Note: the PDK is modified. The flow below ran on IHP SG13G2 with a modified .lib file, in which the cells' delays, pin capacitances and power were randomly rescaled. The results are therefore not those of the original IHP SG13G2. The other PDK files (.lef, .gds, wire RC) are unchanged.

$ cat src/rtl/ifetch_unit_if.sv
// rtl/ifetch_unit_if.sv - fetch-stage bundle: PC input, imem request/grant/response bus, decode handshake
interface ifetch_unit_if;
  logic [31:0] pc_i;
  logic        redirect_i;
  logic        imem_req_o;
  logic [31:0] imem_addr_o;
  logic        imem_gnt_i;
  logic        imem_rvalid_i;
  logic [31:0] imem_rdata_i;
  logic        inst_valid_o;
  logic [31:0] inst_o;
  logic [31:0] inst_pc_o;
  logic        inst_ready_i;
  logic        fault_o;
  logic        pc_stall_o;

  // Fetch unit side
  modport master (
    input  pc_i, redirect_i, imem_gnt_i, imem_rvalid_i, imem_rdata_i, inst_ready_i,
    output imem_req_o, imem_addr_o, inst_valid_o, inst_o, inst_pc_o, fault_o, pc_stall_o
  );

  // PC register / memory / decode side
  modport slave (
    output pc_i, redirect_i, imem_gnt_i, imem_rvalid_i, imem_rdata_i, inst_ready_i,
    input  imem_req_o, imem_addr_o, inst_valid_o, inst_o, inst_pc_o, fault_o, pc_stall_o
  );
endinterface

$ cat src/rtl/ifetch_unit.sv
// rtl/ifetch_unit.sv - instruction fetch stage; optional misalign fault via IFETCH_ALIGN_CHK_EN
module ifetch_unit #(
  parameter logic [31:0] RESET_INST = 32'h0000_0013,
  parameter int unsigned TIMEOUT    = 255
) (
  input logic           clk,
  input logic           rst,
  ifetch_unit_if.master bus
);

  typedef enum logic [1:0] {IDLE, REQ, WAIT, HOLD} state_t;

  localparam logic [7:0] TO_LAST = 8'(TIMEOUT - 1);

  state_t      state_q;
  state_t      state_d;
  logic [31:0] fetch_pc_q;
  logic        sample_q;
  logic        drop_q;
  logic [7:0]  cnt_q;
  logic [31:0] inst_q;
  logic [31:0] inst_pc_q;
  logic        fault_q;

  logic [31:0] req_pc;
  logic        misalign;
  logic        timeout_hit;
  logic        drop_now;
  logic        handshake;

  // After a HOLD exit the PC register updates on that same edge, so the
  // first REQ cycle uses the live pc_i rather than a stale registered copy.
  assign req_pc      = sample_q ? bus.pc_i : fetch_pc_q;
  assign timeout_hit = (cnt_q == TO_LAST);
  assign drop_now    = drop_q | bus.redirect_i;
  assign handshake   = (state_q == HOLD) & bus.inst_ready_i;

`ifdef IFETCH_ALIGN_CHK_EN
  assign misalign = (req_pc[1:0] != 2'b00);
`else
  assign misalign = 1'b0;
`endif

  // State register
  always_ff @(posedge clk or posedge rst) begin
    if (rst) begin
      state_q <= IDLE;
    end else begin
      state_q <= state_d;
    end
  end

  // Next-state selection
  always_comb begin
    state_d = state_q;
    case (state_q)
      IDLE: state_d = REQ;
      REQ: begin
        if (bus.redirect_i) begin
          state_d = (bus.imem_gnt_i && !misalign) ? WAIT : REQ;
        end else if (misalign) begin
          state_d = HOLD;
        end else if (bus.imem_gnt_i) begin
          state_d = WAIT;
        end
      end
      WAIT: begin
        if (bus.imem_rvalid_i || timeout_hit) begin
          state_d = drop_now ? REQ : HOLD;
        end
      end
      HOLD: begin
        if (bus.inst_ready_i || bus.redirect_i) begin
          state_d = REQ;
        end
      end
      default: state_d = IDLE;
    endcase
  end

  // Fetch address, drop flag, timeout counter and held instruction
  always_ff @(posedge clk or posedge rst) begin
    if (rst) begin
      fetch_pc_q <= 32'h0;
      sample_q   <= 1'b0;
      drop_q     <= 1'b0;
      cnt_q      <= 8'h0;
      inst_q     <= RESET_INST;
      inst_pc_q  <= 32'h0;
      fault_q    <= 1'b0;
    end else begin
      case (state_q)
        IDLE: begin
          fetch_pc_q <= bus.pc_i;
          sample_q   <= 1'b0;
        end
        REQ: begin
          sample_q <= 1'b0;
          if (bus.redirect_i) begin
            fetch_pc_q <= bus.pc_i;
            // A grant coinciding with the redirect still owes us a response
            // that must be swallowed before the next request.
            if (bus.imem_gnt_i && !misalign) begin
              drop_q <= 1'b1;
              cnt_q  <= 8'h0;
            end
          end else begin
            fetch_pc_q <= req_pc;
            if (misalign) begin
              inst_q    <= RESET_INST;
              inst_pc_q <= req_pc;
              fault_q   <= 1'b1;
            end else if (bus.imem_gnt_i) begin
              drop_q <= 1'b0;
              cnt_q  <= 8'h0;
            end
          end
        end
        WAIT: begin
          if (bus.imem_rvalid_i || timeout_hit) begin
            drop_q <= 1'b0;
            if (drop_now) begin
              fetch_pc_q <= bus.pc_i;
            end else if (bus.imem_rvalid_i) begin
              inst_q    <= bus.imem_rdata_i;
              inst_pc_q <= fetch_pc_q;
              fault_q   <= 1'b0;
            end else begin
              inst_q    <= RESET_INST;
              inst_pc_q <= fetch_pc_q;
              fault_q   <= 1'b1;
            end
          end else begin
            cnt_q <= cnt_q + 8'd1;
            if (bus.redirect_i) begin
              drop_q <= 1'b1;
            end
          end
        end
        HOLD: begin
          if (bus.inst_ready_i || bus.redirect_i) begin
            sample_q <= 1'b1;
          end
        end
        default: begin
          sample_q <= 1'b0;
        end
      endcase
    end
  end

  // Bus request and decode-side handshake outputs
  always_comb begin
    bus.imem_req_o   = 1'b0;
    bus.inst_valid_o = 1'b0;
`ifdef IFETCH_ALIGN_CHK_EN
    bus.imem_addr_o  = req_pc;
`else
    bus.imem_addr_o  = {req_pc[31:2], 2'b00};
`endif
    if (state_q == REQ) begin
      bus.imem_req_o = !misalign;
    end
    if (state_q == HOLD) begin
      bus.inst_valid_o = 1'b1;
    end
    bus.pc_stall_o = !handshake;
  end

  assign bus.inst_o    = inst_q;
  assign bus.inst_pc_o = inst_pc_q;
  assign bus.fault_o   = fault_q;

endmodule

$ cat src/flat_wrapper.sv
// flat-port wrapper written by rule: the top's interface ports become plain ports
module ifetch_unit_flat 
#(
  parameter logic [31:0] RESET_INST = 32'h0000_0013,
  parameter int unsigned TIMEOUT    = 255
)
  (clk, rst, bus_pc_i, bus_redirect_i, bus_imem_gnt_i, bus_imem_rvalid_i, bus_imem_rdata_i, bus_inst_ready_i, bus_imem_req_o, bus_imem_addr_o, bus_inst_valid_o, bus_inst_o, bus_inst_pc_o, bus_fault_o, bus_pc_stall_o);
  ifetch_unit_if bus_i ();
  input logic clk;
  input logic rst;
  input wire logic [$bits(bus_i.pc_i)-1:0] bus_pc_i;
  input wire logic [$bits(bus_i.redirect_i)-1:0] bus_redirect_i;
  input wire logic [$bits(bus_i.imem_gnt_i)-1:0] bus_imem_gnt_i;
  input wire logic [$bits(bus_i.imem_rvalid_i)-1:0] bus_imem_rvalid_i;
  input wire logic [$bits(bus_i.imem_rdata_i)-1:0] bus_imem_rdata_i;
  input wire logic [$bits(bus_i.inst_ready_i)-1:0] bus_inst_ready_i;
  output wire logic [$bits(bus_i.imem_req_o)-1:0] bus_imem_req_o;
  output wire logic [$bits(bus_i.imem_addr_o)-1:0] bus_imem_addr_o;
  output wire logic [$bits(bus_i.inst_valid_o)-1:0] bus_inst_valid_o;
  output wire logic [$bits(bus_i.inst_o)-1:0] bus_inst_o;
  output wire logic [$bits(bus_i.inst_pc_o)-1:0] bus_inst_pc_o;
  output wire logic [$bits(bus_i.fault_o)-1:0] bus_fault_o;
  output wire logic [$bits(bus_i.pc_stall_o)-1:0] bus_pc_stall_o;
  assign bus_i.pc_i = bus_pc_i;
  assign bus_i.redirect_i = bus_redirect_i;
  assign bus_i.imem_gnt_i = bus_imem_gnt_i;
  assign bus_i.imem_rvalid_i = bus_imem_rvalid_i;
  assign bus_i.imem_rdata_i = bus_imem_rdata_i;
  assign bus_i.inst_ready_i = bus_inst_ready_i;
  assign bus_imem_req_o = bus_i.imem_req_o;
  assign bus_imem_addr_o = bus_i.imem_addr_o;
  assign bus_inst_valid_o = bus_i.inst_valid_o;
  assign bus_inst_o = bus_i.inst_o;
  assign bus_inst_pc_o = bus_i.inst_pc_o;
  assign bus_fault_o = bus_i.fault_o;
  assign bus_pc_stall_o = bus_i.pc_stall_o;
  ifetch_unit #(.RESET_INST(RESET_INST), .TIMEOUT(TIMEOUT)) u_core (.clk(clk), .rst(rst), .bus(bus_i));
endmodule
$ cat config.mk
export PLATFORM = ihp-sg13g2
export DESIGN_NAME = ifetch_unit_flat
export DESIGN_NICKNAME = d
export VERILOG_FILES = /design/src/rtl/ifetch_unit_if.sv /design/src/rtl/ifetch_unit.sv /design/src/flat_wrapper.sv
export SDC_FILE = /design/constraint.sdc
export NUM_CORES = 1
export LEC_CHECK = 0
export BUFFER_PORTS_ARGS = -buffer_cell sg13g2_buf_4
export CAP_MARGIN = 15
export CORE_MARGIN = 35
export CORE_UTILIZATION = 30
export CTS_CLUSTER_SIZE = 6
export DETAILED_ROUTE_END_ITERATION = 8
export LIB_FILES = /design/modified/sg13g2_stdcell_typ_1p20V_25C.lib
export PLACE_DENSITY = 0.49
export RECOVER_POWER = 100
export SLEW_MARGIN = 20
export SYNTH_ARGS = -nofsm -noshare
export SYNTH_HDL_FRONTEND = slang
export SYNTH_SLANG_ARGS = --single-unit
$ cat constraint.sdc
create_clock -name clk -period 7.1 [get_ports clk]
set_clock_uncertainty 0.15 [all_clocks]
set_input_delay 0.71 -clock clk [delete_from_list [all_inputs] [get_ports clk]]
set_output_delay 0.71 -clock clk [all_outputs]
set_load 0.05 [all_outputs]
$ cat ihp-sg13g2_excerpts/config.mk
# Excerpt of ihp-sg13g2/config.mk
# The design's config.mk overrides what is set with ?=.
export DONT_USE_CELLS += \
sg13g2_lgcp_1 \
sg13g2_sighold \
sg13g2_slgcp_1 \
sg13g2_dfrbp_2
export MIN_ROUTING_LAYER    ?= Metal2
export MAX_ROUTING_LAYER    ?= Metal5
$ cat ihp-sg13g2_excerpts/tech.lef
# Excerpt of ihp-sg13g2/lef/sg13g2_tech.lef
LAYER Metal1
  TYPE ROUTING ;
  DIRECTION HORIZONTAL ;
  PITCH 0.42 ;
  WIDTH 0.16 ;
END Metal1
LAYER Metal2
  TYPE ROUTING ;
  DIRECTION VERTICAL ;
  PITCH 0.48 ;
  WIDTH 0.20 ;
END Metal2
LAYER Metal3
  TYPE ROUTING ;
  DIRECTION HORIZONTAL ;
  PITCH 0.42 ;
  WIDTH 0.20 ;
END Metal3
LAYER Metal4
  TYPE ROUTING ;
  DIRECTION VERTICAL ;
  PITCH 0.48 ;
  WIDTH 0.20 ;
END Metal4
LAYER Metal5
  TYPE ROUTING ;
  DIRECTION HORIZONTAL ;
  PITCH 0.42 ;
  WIDTH 0.20 ;
END Metal5
# Excerpt of ihp-sg13g2/lef/sg13g2_stdcell.lef
SITE CoreSite
  CLASS CORE ;
  SIZE 0.48 BY 3.78 ;
END CoreSite
$ cat ihp-sg13g2_excerpts/setRC.tcl
# Excerpt of ihp-sg13g2/setRC.tcl
# kohm/um and pF/um, for estimates until the routed wires are extracted.
set_layer_rc -layer Metal2 -resistance 2.53519E-03 -capacitance 1.69121E-04
set_layer_rc -layer Metal3 -resistance 1.54329E-03 -capacitance 1.82832E-04
set_layer_rc -layer Metal4 -resistance 6.31424E-04 -capacitance 1.66454E-04
set_layer_rc -layer Metal5 -resistance 6.84051E-04 -capacitance 8.57431E-05
set_wire_rc -signal -resistance 2.07259E-03 -capacitance 1.73072E-04
set_wire_rc -clock -resistance 2.48603E-03 -capacitance 1.44812E-04
$ cat ihp-sg13g2_excerpts/modified/cells.lib
/* Modified .lib (not the original IHP SG13G2 values) */
/* Excerpt of the modified library that the flow read. It holds, for a selection of cell families,
   the type with the most instances after synthesis (run 1). It also covers part of the worst setup
   path after synthesis (run 1). Some of that path's arcs have their delay table, with only the
   index points near the path's slews and loads. Further tables are examples, with their first few
   index points only. Other cells, attributes and tables are omitted. */
/* /design/modified/sg13g2_stdcell_typ_1p20V_25C.lib (modified) */
library (sg13g2_stdcell_typ_1p20V_25C) {
  delay_model : table_lookup;
  capacitive_load_unit (1,pf);
  leakage_power_unit : "1pW";
  time_unit : "1ns";
  voltage_unit : "1V";
  input_threshold_pct_fall : 50;
  input_threshold_pct_rise : 50;
  nom_voltage : 1.2;
  output_threshold_pct_fall : 50;
  output_threshold_pct_rise : 50;
  slew_lower_threshold_pct_fall : 20;
  slew_lower_threshold_pct_rise : 20;
  slew_upper_threshold_pct_fall : 80;
  slew_upper_threshold_pct_rise : 80;
  power_lut_template (POWER_7x7ds1) {
    variable_1 : input_transition_time;
    variable_2 : total_output_net_capacitance;
  }
  lu_table_template (TIMING_DELAY_7x7ds1) {
    variable_1 : input_net_transition;
    variable_2 : total_output_net_capacitance;
  }
  power_lut_template (passive_POWER_7x1ds1) {
    variable_1 : input_transition_time;
  }
  cell (sg13g2_a21o_1) {
    area : 12.7008;
    cell_leakage_power : 155.13;
    pin (X) {
      direction : "output";
      function : "((A1*A2)+B1)";
      timing () {
        related_pin : "A1";
        timing_sense : positive_unate;
        timing_type : combinational;
        cell_rise (TIMING_DELAY_7x7ds1) {
          index_1 ("0.0186, 0.0966");
          index_2 ("0.001, 0.0234, 0.039");
          values ( \
            "0.0791533, 0.148431, 0.191564", \
            "0.11431, 0.18371, 0.226822" \
          );
        }
      }
      internal_power () {
        related_pin : "B1";
        rise_power (POWER_7x7ds1) {
          index_1 ("0.0186, 0.0966, 0.174");
          index_2 ("0.001, 0.0234");
          values ( \
            "0.00454449, 0.00484707", \
            "0.00428561, 0.00454241", \
            "0.00429076, 0.00446178" \
          );
        }
      }
    }
    pin (A1) {
      direction : "input";
      capacitance : 0.00217406;
    }
    pin (A2) {
      direction : "input";
      capacitance : 0.00224587;
    }
    pin (B1) {
      direction : "input";
      capacitance : 0.0021053;
    }
  }
  cell (sg13g2_and2_1) {
    area : 9.072;
    cell_leakage_power : 184.397;
    pin (X) {
      direction : "output";
      function : "(A*B)";
      timing () {
        related_pin : "B";
        timing_sense : positive_unate;
        timing_type : combinational;
        cell_rise (TIMING_DELAY_7x7ds1) {
          index_1 ("0.0186, 0.0966, 0.174");
          index_2 ("0.039, 0.0648");
          values ( \
            "0.273113, 0.37982", \
            "0.320439, 0.42719", \
            "0.353716, 0.460662" \
          );
        }
      }
    }
    pin (A) {
      direction : "input";
      capacitance : 0.00185607;
    }
    pin (B) {
      direction : "input";
      capacitance : 0.00185137;
    }
  }
  cell (sg13g2_buf_1) {
    area : 7.2576;
    cell_leakage_power : 92.6663;
    pin (X) {
      direction : "output";
      function : "A";
    }
    pin (A) {
      direction : "input";
      capacitance : 0.00190125;
    }
  }
  cell (sg13g2_buf_2) {
    area : 9.072;
    pin (X) {
      direction : "output";
      function : "A";
      timing () {
        related_pin : "A";
        timing_sense : positive_unate;
        timing_type : combinational;
        cell_rise (TIMING_DELAY_7x7ds1) {
          index_1 ("0.0186, 0.0966");
          index_2 ("0.001, 0.0468, 0.078");
          values ( \
            "0.0627965, 0.141346, 0.190363", \
            "0.104729, 0.18449, 0.233453" \
          );
        }
      }
    }
    pin (A) {
      direction : "input";
      capacitance : 0.00220018;
    }
  }
  cell (sg13g2_dfrbpq_1) {
    area : 48.9888;
    cell_leakage_power : 393.097;
    pin (Q) {
      direction : "output";
      function : "IQ";
      timing () {
        related_pin : "CLK";
        timing_sense : non_unate;
        timing_type : rising_edge;
        cell_rise (TIMING_DELAY_7x7ds1) {
          index_1 ("0.0186, 0.0966");
          index_2 ("0.001, 0.0234");
          values ( \
            "0.140681, 0.1994", \
            "0.174495, 0.233732" \
          );
        }
      }
    }
    pin (CLK) {
      direction : "input";
      capacitance : 0.00229883;
      internal_power () {
        rise_power (passive_POWER_7x1ds1) {
          index_1 ("0.0186, 0.0966");
          values ( \
            "0.00916884, 0.00884821" \
          );
        }
      }
    }
    pin (D) {
      direction : "input";
      capacitance : 0.00117828;
    }
    pin (RESET_B) {
      direction : "input";
      capacitance : 0.00422193;
    }
    ff (IQ,IQN) {
      clear : "RESET_B'";
      clocked_on : "CLK";
      next_state : "D";
    }
  }
  cell (sg13g2_inv_1) {
    area : 5.4432;
    cell_leakage_power : 49.1425;
    pin (Y) {
      direction : "output";
      function : "!(A)";
      timing () {
        related_pin : "A";
        timing_sense : negative_unate;
        timing_type : combinational;
        cell_rise (TIMING_DELAY_7x7ds1) {
          index_1 ("0.0186, 0.0966");
          index_2 ("0.001, 0.0234");
          values ( \
            "0.0269398, 0.111215", \
            "0.0521818, 0.166866" \
          );
        }
      }
    }
    pin (A) {
      direction : "input";
      capacitance : 0.00252336;
    }
  }
  cell (sg13g2_mux2_1) {
    area : 18.144;
    cell_leakage_power : 229.095;
    pin (X) {
      direction : "output";
      function : "(!S*A0)+(S*A1)";
      timing () {
        related_pin : "A0";
        timing_sense : positive_unate;
        timing_type : combinational;
        cell_rise (TIMING_DELAY_7x7ds1) {
          index_1 ("0.0186, 0.0966");
          index_2 ("0.001, 0.0234, 0.039");
          values ( \
            "0.0653205, 0.123709, 0.160411", \
            "0.0946831, 0.153347, 0.190128" \
          );
        }
      }
      internal_power () {
        related_pin : "S";
        rise_power (POWER_7x7ds1) {
          index_1 ("0.0186, 0.0966, 0.174");
          index_2 ("0.001, 0.0234");
          values ( \
            "0.0056276, 0.00586357", \
            "0.00557097, 0.00579497", \
            "0.00555162, 0.00573173" \
          );
        }
      }
    }
    pin (A0) {
      direction : "input";
      capacitance : 0.00261372;
    }
    pin (A1) {
      direction : "input";
      capacitance : 0.00271153;
    }
    pin (S) {
      direction : "input";
      capacitance : 0.00474729;
    }
  }
  cell (sg13g2_nand2_1) {
    area : 7.2576;
    cell_leakage_power : 77.9958;
    pin (Y) {
      direction : "output";
      function : "!(A*B)";
      timing () {
        related_pin : "B";
        timing_sense : negative_unate;
        timing_type : combinational;
        cell_fall (TIMING_DELAY_7x7ds1) {
          index_1 ("0.3294, 0.6408");
          index_2 ("0.039, 0.0648");
          values ( \
            "0.378722, 0.512682", \
            "0.492624, 0.647349" \
          );
        }
      }
    }
    pin (A) {
      direction : "input";
      capacitance : 0.00288593;
    }
    pin (B) {
      direction : "input";
      capacitance : 0.00297812;
    }
  }
  cell (sg13g2_nor2b_1) {
    area : 9.072;
    cell_leakage_power : 135.468;
    pin (Y) {
      direction : "output";
      function : "!(A+!B_N)";
      timing () {
        related_pin : "A";
        timing_sense : negative_unate;
        timing_type : combinational;
        cell_rise (TIMING_DELAY_7x7ds1) {
          index_1 ("0.0186, 0.0966");
          index_2 ("0.001, 0.0234, 0.039");
          values ( \
            "0.0293173, 0.139513, 0.214352", \
            "0.0483509, 0.168789, 0.243724" \
          );
        }
      }
    }
    pin (A) {
      direction : "input";
      capacitance : 0.00298195;
    }
    pin (B_N) {
      direction : "input";
      capacitance : 0.00231125;
    }
  }
  cell (sg13g2_o21ai_1) {
    area : 9.072;
    cell_leakage_power : 176.03;
    pin (Y) {
      direction : "output";
      function : "!((A1+A2)*B1)";
      timing () {
        related_pin : "A1";
        timing_sense : negative_unate;
        timing_type : combinational;
        cell_rise (TIMING_DELAY_7x7ds1) {
          index_1 ("0.0186, 0.0966");
          index_2 ("0.001, 0.0234, 0.039");
          values ( \
            "0.0735256, 0.24599, 0.364082", \
            "0.104883, 0.281635, 0.400039" \
          );
        }
      }
    }
    pin (A1) {
      direction : "input";
      capacitance : 0.00266352;
    }
    pin (A2) {
      direction : "input";
      capacitance : 0.00263907;
    }
    pin (B1) {
      direction : "input";
      capacitance : 0.00253561;
    }
  }
  cell (sg13g2_or3_1) {
    area : 12.7008;
    cell_leakage_power : 152.404;
    pin (X) {
      direction : "output";
      function : "(A+B+C)";
      timing () {
        related_pin : "A";
        timing_sense : positive_unate;
        timing_type : combinational;
        cell_rise (TIMING_DELAY_7x7ds1) {
          index_1 ("0.0186, 0.0966");
          index_2 ("0.001, 0.0234, 0.039");
          values ( \
            "0.0845689, 0.173178, 0.230438", \
            "0.138129, 0.227255, 0.284463" \
          );
        }
      }
    }
    pin (A) {
      direction : "input";
      capacitance : 0.00280177;
    }
    pin (B) {
      direction : "input";
      capacitance : 0.00272984;
    }
    pin (C) {
      direction : "input";
      capacitance : 0.00259533;
    }
  }
  cell (sg13g2_tielo) {
    area : 7.2576;
    cell_leakage_power : 39.9151;
    pin (L_LO) {
      direction : "output";
      function : "0";
    }
  }
}
(results with the modified .lib)
### Word-level counts from Yosys, hierarchy flattened

Index checks and enable logic that the tools add are counted.

| cells by class | value |
|---|---|
| add/sub/neg operators | 1 |
| eq/ne operators | 12 |
| multiplexer cells | 27 |
| bitwise operators | 3 |
| reductions and logical operators | 15 |

Operators by type and width:

| operator | count |
|---|---|
| two-way mux 32 bit | 5 |
| case mux 32 bit (3 select lines) | 1 |
| two-way mux 8 bit | 2 |
| case mux 8 bit (2 select lines) | 1 |
| AND reduction 3 bit | 5 |
| two-way mux 2 bit | 6 |
| two-way mux 1 bit | 9 |
| adder 8 x 1 -> 8 bit, second input constant | 1 |
| equality test 8 bit, second input constant | 1 |
| case mux 2 bit (4 select lines) | 1 |
| inequality test 2 bit, second input constant | 3 |
| inequality test 3 x 2 -> 1 bit, second input constant | 2 |
| equality test 2 bit, second input constant | 2 |
| inequality test 2 x 1 -> 1 bit, second input constant | 2 |
| case mux 1 bit (2 select lines) | 2 |
| AND reduction 4 bit | 1 |
| nonzero test 2 bit | 2 |
| inequality test 3 bit, second input constant | 1 |
| nonzero test 3 bit | 1 |
| equality test 2 x 1 -> 1 bit, second input constant | 1 |
| logical NOT 2 bit | 1 |
| logical OR 1 bit | 2 |
| AND reduction 2 bit | 1 |
| OR reduction 2 bit | 1 |
| other kinds (4) | 4 |

| storage, ports and cells | value |
|---|---|
| register bits after elaboration | 109 |
| bits of input ports | 70 |
| output and inout port bits | 100 |
| logic and storage cells | 67 |

### Depth between registers and ports, before layout

Gate-level depths: netlist (run 1).

| logic depth | value |
|---|---|
| depth in word-level cells | 4 |
| mapped depth | 9 |
| depth with buffers taken out | 4 |

### Worst setup path after synthesis (run 1)

OpenSTA, ideal clock, no wires.

| path | value |
|---|---|
| path type | reg2out |
| start point | reg u_core.state_q[1] |
| end point | out bus_pc_stall_o |
| arrival time | 1.044 ns |
| path slack | 5.196 ns |
| stages on the path, launching flop included | 4 |
| buffers on the path | 1 |
| cell sequence | dfrbpq_1 buf_2 and2_1 nand2_1 |

| on the way | value |
|---|---|
| word-level cells in the longest chain between the ends | 3 |

Ends and longest elaborated chain:

| element | RTL line | RTL |
|---|---|---|
| start: declaration | ifetch_unit.sv:15 | `state_t state_q;` |
| start signal: assignment | ifetch_unit.sv:49 | `state_q <= state_d;` |
| equality test 2 bit | ifetch_unit.sv:36 | `assign handshake = (state_q == HOLD) & bus.inst_ready_i;` |
| AND 1 bit | ifetch_unit.sv:36 |  |
| logical NOT 1 bit | ifetch_unit.sv:167 | `bus.pc_stall_o = !handshake;` |
| end: declaration | flat_wrapper.sv:23 | `output wire logic [$bits(bus_i.pc_stall_o)-1:0] bus_pc_stall_o;` |

Every way passes these cells.

### Worst setup path in the final report (run 1)

| path | value |
|---|---|
| start point | reg u_core.sample_q |
| end point | out bus_imem_addr_o[10] |

| on the way | value |
|---|---|
| word-level cells in the longest chain between the ends | 1 |

Ends and longest elaborated chain:

| element | RTL line | RTL |
|---|---|---|
| start: declaration | ifetch_unit.sv:18 | `logic sample_q;` |
| start signal: assignment | ifetch_unit.sv:85 | `sample_q <= 1'b0;` |
| start signal: assignment | ifetch_unit.sv:95 | `sample_q <= 1'b0;` |
| start signal: assignment | ifetch_unit.sv:98 | `sample_q <= 1'b0;` |
| two-way mux 32 bit | ifetch_unit.sv:33 | `assign req_pc = sample_q ? bus.pc_i : fetch_pc_q;` |
| end: declaration | flat_wrapper.sv:18 | `output wire logic [$bits(bus_i.imem_addr_o)-1:0] bus_imem_addr_o;` |

Every way passes these cells. The select of a mux whose other input is x is not followed.

### The excerpt's cells in the synthesized netlist (run 1)

Instances and area:

| library cell | count | total area (um2) |
|---|---|---|
| dfrbpq_1 | 109 | 5339.8 |
| mux2_1 | 95 | 1723.7 |
| a21o_1 | 35 | 444.5 |
| and2_1 | 33 | 299.4 |
| buf_1 | 15 | 108.9 |
| inv_1 | 13 | 70.8 |
| nor2b_1 | 6 | 54.4 |
| buf_2 | 5 | 45.4 |
| nand2_1 | 5 | 36.3 |
| or3_1 | 4 | 50.8 |
| o21ai_1 | 2 | 18.1 |
| tielo | 1 | 7.3 |
| types not in the excerpt (18) | 63 | 930.7 |
| total | 386 | 9130.0 |

### Worst setup path after synthesis (run 1), arc by arc

OpenSTA, ideal clock, no wires.

| start of the path | value |
|---|---|
| path type | reg2out |
| launch clock arrival | 0.0000 ns |

Arcs:

| library cell | pins | transitions | slew at the input (ns) | output load (pF) | arc delay (ns) | output arrival (ns) |
|---|---|---|---|---|---|---|
| dfrbpq_1 | CLK->Q | rise->rise | 0.0000 | 0.0022 | 0.1358 | 0.1358 |
| buf_2 | A->X | rise->rise | 0.0197 | 0.0214 | 0.0984 | 0.2343 |
| and2_1 | B->X | rise->rise | 0.0613 | 0.0531 | 0.3573 | 0.5916 |
| nand2_1 | B->Y | rise->fall | 0.3341 | 0.0529 | 0.4529 | 1.0445 |

| at the end point | value |
|---|---|
| arrival time | 1.0445 ns |
| required time | 6.2400 ns |
| path slack | 5.1955 ns |

(results with the modified .lib)
==> results of run 1 <==
==> per-layer routing <==
| layer | vias to the layer above | track usage (%) |
|---|---|---|
| Metal3 | 8 | 7.55 |
| Metal1 | 1838 | - |
| Metal4 | 0 | 0 |
| Metal5 | - | 0 |
| Metal2 | 1591 | 12.7 |
==> registers in the layout, indices dropped and copies added, names as in the netlist <==
register              cells
u_core.bus.fault_o        1
u_core.bus.inst_o        32
u_core.bus.inst_pc_o     32
u_core.cnt_q              8
u_core.drop_q             1
u_core.fetch_pc_q        32
u_core.sample_q           1
u_core.state_q            2
==> stage by stage <==
stage                     cell area (um^2)  setup WS, ns  util (%)  total power [W]
after floorplan                       9140          4.05         -          0.00176
after global placement               11300          4.58      38.3          0.00213
after detailed placement             11300          4.49      38.3          0.00213
after CTS                            12100          4.65      40.9          0.00252
after global routing                 11400          4.47      38.4          0.00248
final                                11400          4.69      38.4          0.00235
==> cell type report <==
cell class	instances	share of cell area [%]
clock buffers	17	6.58
clock inverters	3	0.143
inverters	13	0.621
multi-input cells	229	27.8
flip-flops and latches	109	46.9
tie cells	2	0.127
repair buffers	212	17.8
==> critical path, cell delays in order, from the launching register on <==
cell      delay, ns
dfrbpq_1       0.27
buf_1          0.29
buf_1          0.29
mux2_1         0.18
buf_1          0.21
==> path summary, 6_finish.rpt <==
path | slack (ns) | end | cells after the start | from
min | 0.11 | u_core.bus.fault_o$_DFFE_PP0P_ | 2 | u_core.bus.fault_o$_DFFE_PP0P_
max reg2reg | 4.73 | u_core.fetch_pc_q[23]$_DFFE_PP0P_ | 5 | u_core.cnt_q[1]$_DFFE_PP0P_
min in group asynchronous | 0.84 | u_core.bus.inst_pc_o[28]$_DFFE_PP0P_ | 3 | rst
min reg2reg | 0.11 | u_core.bus.fault_o$_DFFE_PP0P_ | 2 | u_core.bus.fault_o$_DFFE_PP0P_
max in group asynchronous | 4.72 | u_core.fetch_pc_q[21]$_DFFE_PP0P_ | 8 | rst
max | 4.69 | bus_imem_addr_o[10] | 4 | u_core.sample_q$_DFFE_PP0P_
==> cells by family after synthesis <==
family                 count (synthesis)  synth area share [%]
AO/OA/AOI/OAI                         50                  6.86
buffers and inverters                 47                  6.70
other                                  1                0.0795
flip-flops                           109                  58.5
AND/OR/NAND/NOR                       84                  9.00
multiplexers                          95                  18.9
==> cells in the final DEF, fill, tap and decap left out <==
cell	instances
nand3_1	1
nand3b_1	1
nor3_1	5
and3_2	1
mux2_1	95
tielo	2
a221oi_1	8
nand4_1	4
buf_1	144
a21o_1	35
a21oi_1	4
inv_1	16
nor4_1	3
or2_1	2
and4_1	6
nor2_1	6
dfrbpq_1	109
o21ai_1	2
nor2b_1	6
or4_1	1
and2_1	33
a22oi_1	1
and3_1	2
or3_1	4
nand2_1	5
buf_4	67
buf_16	16
buf_8	1
nand2b_1	4
dlygate4sd2_1	1
==> power groups by stage <==
stage	Clock, W	Combinational [W]	Sequential (W)
detailed placement	0	0.00103	0.00109
floorplan	0	0.000483	0.00128
global placement	0	0.00104	0.00109
CTS	0.000395	0.00104	0.00109
finish	0.000386	0.000887	0.00108
global route	0.000417	0.000958	0.00110
==> results.yml, run 1 <==
run_status:
  outcome: "complete, but fails checks"
  violations: "max-fanout violations"
floorplanning:
  fp.coreArea_mm2: 0.0296
  rows: 45
  start_util_pct: 30.8
  n_tap_cell: 0
  die_area_mm2: 0.0598
  fp.dieW_um: 244
  die_y_um: 244
  io_pins: 170
placed_design:
  dp.final_hpwl_um: 18800
  place.gp.congestion: 0.540
  dp_cells: 565
  port_buffers: 167
critical_path:
  crit_required_ns: 6.24
  cp-start-kind: "flop"
  arrival_ns: 1.55
  cp_max_fo: 8
  cp-end-kind: "output port"
  worstSetupPathType: "flop to output port"
clocking:
  path_clk_slew_ns: 0.03
  postCtsSetupRepairBufs: 0
  cts_made_buffers: 17
  ctsResizeCount: 0
  htreeDepth: 4
  cts_sinks: 109
  clock_latency_ns: 0.31
  ctsHoldBuffers: 0
  cts_tree: "built"
  clk_path_buf_depth: 2
  clockRootBuffer: "buf_8"
yosys:
  yosysWarnings: 1
  ys_seq_area_share_pct: 58.5
  synthesis.area_mm2: 0.00913
  yosys.area.top_type_share_pct: 58.5
  synthCells: 386
  synthTopCellsByCount: "dfrbpq_1, mux2_1, a21o_1, and2_1, buf_1"
  yosys.cell_types.count: 30
  synth_area_leaders: "dfrbpq_1, mux2_1, a21o_1"
  postSynthAreaPerCell_um2: 23.7
  synth_flop_cell: "dfrbpq_1"
  synth.most_common_cell: "dfrbpq_1"
  ys_seq_elements: 109
  synth_top_area_cell: "dfrbpq_1"
timing:
  relSlewSlack_pct: 78.8
  drv_fanout: 1
  setup_violations: 0
  worst_pin_slew_ns: 0.531
  fmaxAchievable_mhz: 414
  finalMaxSlewViolations: 0
  finalHoldViolCount: 0
  period_needed_ns: 2.41
  finalSetupTns_ns: 0
  fin_crit_sh_pct: 34.0
  whs_ns: 0.106
  grt_setup_unrepaired: "false"
power_and_ir_drop:
  swShare_pct: 38.7
  p_seq_share_pct: 45.8
  peakVddDrop_v: 0.00127
  pwr_density_cell_mw_per_mm2: 206
  p_leak_nw: 867
  p_sw_w: 0.000908
  clkPwrFrac_pct: 16.4
  internal-power_w: 0.00144
  pwr-share-comb_pct: 37.8
global_routing:
  grt_pass1_vias: 3918
  grt_antenna_before_repair: 0
  grt_start_max_net_pins: 17
  grt_pass1_wl_um: 31600
  grt-ovfl-total: 0
  grt_usage_pct: 4.94
routing:
  avgRoutedWirePerCell_um: 38.0
  antenna_left: 0
  drtPass1Iterations: 4
  wl_metal4_um: 16
  vias: 3437
  wl_um: 22200
  drt_iter0_markers: 137
  drc: 0
  metal3_length_um: 9270
  top_layer: "Metal4"
  via_per_inst: 5.88
  wl_metal2_um: 13000
layout:
  nFillCells: 1842
  syn2layout_area_growth_pct: 24.8
  diodes: 0
  fin_cells: 585
  multi_input_area_mm2: 0.00317
  layout-drive-gt1-share_pct: 14.5
  num-nets-final: 654
  seq_area_mm2: 0.00534
job:
  max_cap_viol_count: 0
min_path:
  hp-class: "flop to flop"
Note: power is estimated with default switching activity, not from simulation.
==> run 2: changes to the inputs <==
==> constraint.sdc (replaced) <==
create_clock -name clk -period 2.48 [get_ports clk]
set_clock_uncertainty 0.15 [all_clocks]
set_input_delay 0.248 -clock clk [delete_from_list [all_inputs] [get_ports clk]]
set_output_delay 0.248 -clock clk [all_outputs]
set_load 0.05 [all_outputs]
(results with the modified .lib)
==> run 2 against run 1 <==
  * The run still ends with max-fanout violations unresolved
  * Final area up 5.4%
  * Critical path depth up 2
  * Register-to-register slack worse by 4.4 ns
  * Combinational power rose to 2.9 times the previous value
  * Core utilization up 2.1 points
  * Critical endpoint is now u_core.fetch_pc_q[23]$_DFFE_PP0P_
  * Largest power group unchanged
==> results.yml, run 2 (synthesized netlist as in run 1, its figures left out) <==
floorplanning:
  start_util_pct: 30.8
  die_area_mm2: 0.0598
  fp.dieW_um: 244
  rows: 45
  io_pins: 170
  n_tap_cell: 0
  die_y_um: 244
  fp.coreArea_mm2: 0.0296
clocking:
  cts_made_buffers: 17
  clk_path_buf_depth: 2
  clockRootBuffer: "buf_8"
  postCtsSetupRepairBufs: 0
  htreeDepth: 4
  path_clk_slew_ns: 0.03
  clock_latency_ns: 0.31
  ctsResizeCount: 0
  cts_sinks: 109
  cts_tree: "built"
power_and_ir_drop:
  power_w: 0.00674
  p_seq_share_pct: 45.5
  peakVddDrop_v: 0.00652
  p_leak_nw: 850
  pwr-share-comb_pct: 38.3
  p_sw_w: 0.00259
  pwr_density_cell_mw_per_mm2: 561
  clkPwrFrac_pct: 16.2
  swShare_pct: 38.4
  internal-power_w: 0.00415
timing:
  whs_ns: 0.0282
  worst_pin_slew_ns: 0.421
  fin_crit_sh_pct: 88.5
  finalHoldViolCount: 0
  drv_fanout: 1
  finalSetupTns_ns: 0
  period_needed_ns: 2.19
  grt_setup_unrepaired: "false"
  finalMaxSlewViolations: 0
  relSlewSlack_pct: 83.2
  fmaxAchievable_mhz: 456
  setup_violations: 0
routing:
  drt_iter0_markers: 113
  avgRoutedWirePerCell_um: 36.0
  drtPass1Iterations: 5
  via_per_inst: 5.82
  drc: 0
  antenna_left: 0
  wl_um: 22500
  vias: 3630
min_path:
  hp-class: "primary input to flop"
run_status:
  violations: "max-fanout violations"
  outcome: "complete, but fails checks"
global_routing:
  grt_pass1_vias: 4109
  grt-ovfl-total: 0
  grt_pass1_wl_um: 32200
  grt_start_max_net_pins: 17
  grt_antenna_before_repair: 0
  grt_usage_pct: 4.96
critical_path:
  crit_required_ns: 2.54
  cp-end-kind: "flop"
  arrival_ns: 2.25
  worstSetupPathType: "flop to flop"
  cp-start-kind: "flop"
  cp_max_fo: 8
placed_design:
  place.gp.congestion: 0.552
  port_buffers: 167
  dp.final_hpwl_um: 18700
  dp_cells: 568
layout:
  layout_common_cells: "buf_1, dfrbpq_1, mux2_1, buf_4, dlygate4sd3_1"
  num-nets-final: 693
  layout-drive-gt1-share_pct: 13.9
  fin_cells: 624
  layout_commonest_cell: "buf_1"
  syn2layout_area_growth_pct: 31.6
  diodes: 0
job:
  max_cap_viol_count: 0
-- run 2: cell count changes in the layout (fill, tap and decap cells not counted), sizes merged --
cell and change:
buf +3, dlygate4sd3 +36
-- run 2: area by class of cell --
cell class              instances  area (um^2)
multi-input cells             229         3170
tie cells                       2         14.5
repair buffers                251         2650
flip-flops and latches        109         5340
fillers                      1801        17600
inverters                      13         70.8
clock buffers                  17          749
clock inverters                 3         16.3
-- run 2: path summary, 6_finish.rpt --
kind	from	to	slack, ns	cells past startpoint
setup / recovery	u_core.cnt_q[1]$_DFFE_PP0P_	u_core.fetch_pc_q[23]$_DFFE_PP0P_	0.29	6
min in group asynchronous	rst	u_core.bus.fault_o$_DFFE_PP0P_	0.28	2
hold / removal	bus_inst_ready_i	u_core.sample_q$_DFFE_PP0P_	0.03	3
hold reg to reg	u_core.bus.fault_o$_DFFE_PP0P_	u_core.bus.fault_o$_DFFE_PP0P_	0.10	2
setup reg to reg	u_core.cnt_q[1]$_DFFE_PP0P_	u_core.fetch_pc_q[23]$_DFFE_PP0P_	0.29	6
max in group asynchronous	rst	u_core.bus.inst_pc_o[21]$_DFFE_PP0P_	1.12	5
-- run 2: power by group through the flow --
| stage | logic, W | registers (W) | clock network, W |
|---|---|---|---|
| after floorplan | 0.00138 | 0.00364 | 0 |
| after global placement | 0.00296 | 0.00311 | 0 |
| after detailed placement | 0.00297 | 0.00312 | 0 |
| after CTS | 0.00301 | 0.00310 | 0.00112 |
| after global routing | 0.00278 | 0.00314 | 0.00119 |
| final | 0.00258 | 0.00307 | 0.00109 |
-- run 2: stage by stage --
stage / setup slack [ns] / area, um^2 / util (%)
finish: 0.286 / 12000 / 40.5
global route: 0.0394 / 12000 / 40.5
CTS: 0.250 / 12700 / 43.0
detailed placement: 0.250 / 11400 / 38.4
global placement: 0.387 / 11400 / 38.4
floorplan: 0.872 / 9140 / -
-- run 2: layer usage --
| metal | wire length [um] | global-route usage [%] | vias to the layer above |
|---|---|---|---|
| Metal4 | 87 | 0 | 0 |
| Metal5 | 0 | 0 | - |
| Metal3 | 9290 | 7.64 | 16 |
| Metal2 | 13100 | 12.7 | 1700 |
| Metal1 | - | - | 1914 |
-- run 2: what timing repair did --
| action | 4_1_cts | 5_1_grt |
|---|---|---|
| setup endpoints to repair | 0 | 0 |
| hold endpoints to repair | 36 | 0 |
| hold buffers | 36 | 0 |
-- run 2: critical path, cell delays in order, from the launching register on --
cell      delay [ns]
dfrbpq_1        0.21
and4_1          0.35
nand4_1         0.41
a221oi_1        0.25
buf_1           0.25
buf_1           0.29
mux2_1          0.18
==> run 3: changes to the inputs <==
--- a/config.mk
+++ b/config.mk
@@ -5,16 +5,17 @@
 export SDC_FILE = /design/constraint.sdc
 export NUM_CORES = 1
 export LEC_CHECK = 0
-export BUFFER_PORTS_ARGS = -buffer_cell sg13g2_buf_4
+export BUFFER_PORTS_ARGS = -buffer_cell sg13g2_buf_2
 export CAP_MARGIN = 15
+export CELL_PAD_IN_SITES_DETAIL_PLACEMENT = 0
+export CELL_PAD_IN_SITES_GLOBAL_PLACEMENT = 1
 export CORE_MARGIN = 35
 export CORE_UTILIZATION = 30
 export CTS_CLUSTER_SIZE = 6
 export DETAILED_ROUTE_END_ITERATION = 8
 export LIB_FILES = /design/modified/sg13g2_stdcell_typ_1p20V_25C.lib
-export PLACE_DENSITY = 0.49
+export PLACE_DENSITY = 0.59
 export RECOVER_POWER = 100
-export SLEW_MARGIN = 20
 export SYNTH_ARGS = -nofsm -noshare
 export SYNTH_HDL_FRONTEND = slang
 export SYNTH_SLANG_ARGS = --single-unit
(results with the modified .lib)
==> run 3 against run 2 <==
  * The run still ends with max-fanout violations unresolved
  * Setup slack better by 0.24 ns
  * Combinational power is 2% lower
  * Wire length is 1.1% lower
  * Via count is 0.17% lower
  * Fmax is 13% higher
  * Critical endpoint is now u_core.bus.inst_pc_o[19]$_DFFE_PP0P_
==> results.yml, run 3 (synthesized netlist as in run 1, its figures left out) <==
routing:
  drtPass1Iterations: 4
  vias: 3624
  wl_um: 22200
  via_per_inst: 5.82
  drt_iter0_markers: 147
  antenna_left: 0
  avgRoutedWirePerCell_um: 35.7
  drc: 0
clocking:
  cts_sinks: 109
  path_clk_slew_ns: 0.03
  htreeDepth: 4
  ctsResizeCount: 0
  clk_path_buf_depth: 2
  cts_tree: "built"
  clock_latency_ns: 0.31
  cts_made_buffers: 17
  clockRootBuffer: "buf_8"
critical_path:
  arrival_ns: 2.01
  worstSetupPathType: "flop to flop"
  r2r_end: "u_core.bus.inst_pc_o[19]$_DFFE_PP0P_"
  cp-start-kind: "flop"
  cp_max_fo: 8
  cp-end-kind: "flop"
  reg2reg_depth: 6
  r2r_setup_slack_ns: 0.53
  r2r_start: "u_core.cnt_q[1]$_DFFE_PP0P_"
  crit_required_ns: 2.54
floorplanning:
  fp.dieW_um: 244
  io_pins: 170
  die_y_um: 244
  start_util_pct: 30.8
  fp.coreArea_mm2: 0.0296
  die_area_mm2: 0.0598
  rows: 45
  n_tap_cell: 0
min_path:
  min_from: "bus_inst_ready_i"
  hp-class: "primary input to flop"
  hold_path_depth: 3
  hold_end: "u_core.sample_q$_DFFE_PP0P_"
timing:
  period_needed_ns: 1.95
  setup_violations: 0
  worst_pin_slew_ns: 0.299
  fmaxAchievable_mhz: 513
  grt_setup_unrepaired: "false"
  relSlewSlack_pct: 88.1
  drv_fanout: 1
  finalMaxSlewViolations: 0
  finalHoldViolCount: 0
  finalSetupTns_ns: 0
  fin_crit_sh_pct: 78.6
layout:
  diodes: 0
  final_area_mm2: 0.0116
  layout_common_cells: "buf_1, dfrbpq_1, mux2_1, buf_2, dlygate4sd3_1"
  layout-drive-gt1-share_pct: 13.8
  seq_area_mm2: 0.00534
  multi_input_area_mm2: 0.00317
  syn2layout_area_growth_pct: 27.3
  layout_commonest_cell: "buf_1"
  post-route-util_pct: 39.2
  nFillCells: 1828
  num-nets-final: 692
global_routing:
  grt_antenna_before_repair: 0
  grt_start_max_net_pins: 17
  grt_pass1_wl_um: 31900
  grt_usage_pct: 4.98
  grt-ovfl-total: 0
  grt_pass1_vias: 4019
placed_design:
  port_buffers: 167
  place.gp.congestion: 0.545
  dp.final_hpwl_um: 18300
  post_dp_cell_area_mm2: 0.0105
power_and_ir_drop:
  pwr_density_cell_mw_per_mm2: 578
  p_leak_nw: 859
  peakVddDrop_v: 0.00445
job:
  max_cap_viol_count: 0
run_status:
  outcome: "complete, but fails checks"
  violations: "max-fanout violations"
-- run 3: cell count changes in the layout (fill, tap and decap cells not counted) --
cell	delta
buf_1	+1
buf_2	+67
buf_4	-68
dlygate4sd2_1	-1
-- run 3: report_power, final --
group          internal [W]  switching, W
logic              0.000663       0.00188
registers           0.00280      0.000279
clock network      0.000668      0.000437
-- run 3: worst max-delay path: stages (launching register included) --
cell	delay, ns
dfrbpq_1	0.20
and4_1	0.33
and4_1	0.41
o21ai_1	0.16
buf_1	0.20
buf_1	0.25
mux2_1	0.15
-- run 3: final cells by class --
| type | instances | area share (%) |
|---|---|---|
| flip-flops and latches | 109 | 45.9 |
| multi-input cells | 229 | 27.3 |
| repair buffers | 250 | 19.5 |
| clock buffers | 17 | 6.45 |
| inverters | 13 | 0.609 |
| clock inverters | 3 | 0.140 |
| tie cells | 2 | 0.125 |
-- run 3: metal layers --
layer   wire [um]  share of wire (%)  GRT usage (%)
Metal2      12900                 58           12.9
Metal3       9230                 42           7.54
Metal4        123               0.55              0
Metal5          0                  0              0
-- run 3: metrics by stage --
step	worst slack, ns	hold slack [ns]	std cells	power [W]
floorplan	0.872	0.109	387	0.00503
global placement	0.632	0.104	567	0.00580
detailed placement	0.545	0.104	567	0.00581
CTS	0.540	0.0118	623	0.00697
global route	0.328	0.00467	623	0.00709
finish	0.530	0.0374	623	0.00672
-- run 3: worst max path at each step --
stage | depth (start not counted) | endpoint | slack (ns) | from
global placement | 6 | u_core.fetch_pc_q[5]$_DFFE_PP0P_ | 0.63 | u_core.cnt_q[4]$_DFFE_PP0P_
detailed placement | 6 | u_core.bus.inst_pc_o[21]$_DFFE_PP0P_ | 0.55 | u_core.cnt_q[4]$_DFFE_PP0P_
finish | 6 | u_core.bus.inst_pc_o[19]$_DFFE_PP0P_ | 0.53 | u_core.cnt_q[1]$_DFFE_PP0P_
floorplan | 1 | u_core.bus.fault_o$_DFFE_PP0P_ | 0.87 | rst
CTS | 6 | u_core.bus.inst_pc_o[19]$_DFFE_PP0P_ | 0.54 | u_core.cnt_q[3]$_DFFE_PP0P_
global route | 6 | u_core.fetch_pc_q[9]$_DFFE_PP0P_ | 0.33 | u_core.cnt_q[3]$_DFFE_PP0P_
-- run 3: what timing repair did --
action	in CTS	in global routing
hold endpoints to repair	36	0
setup buffers	0	0
hold buffers	36	0
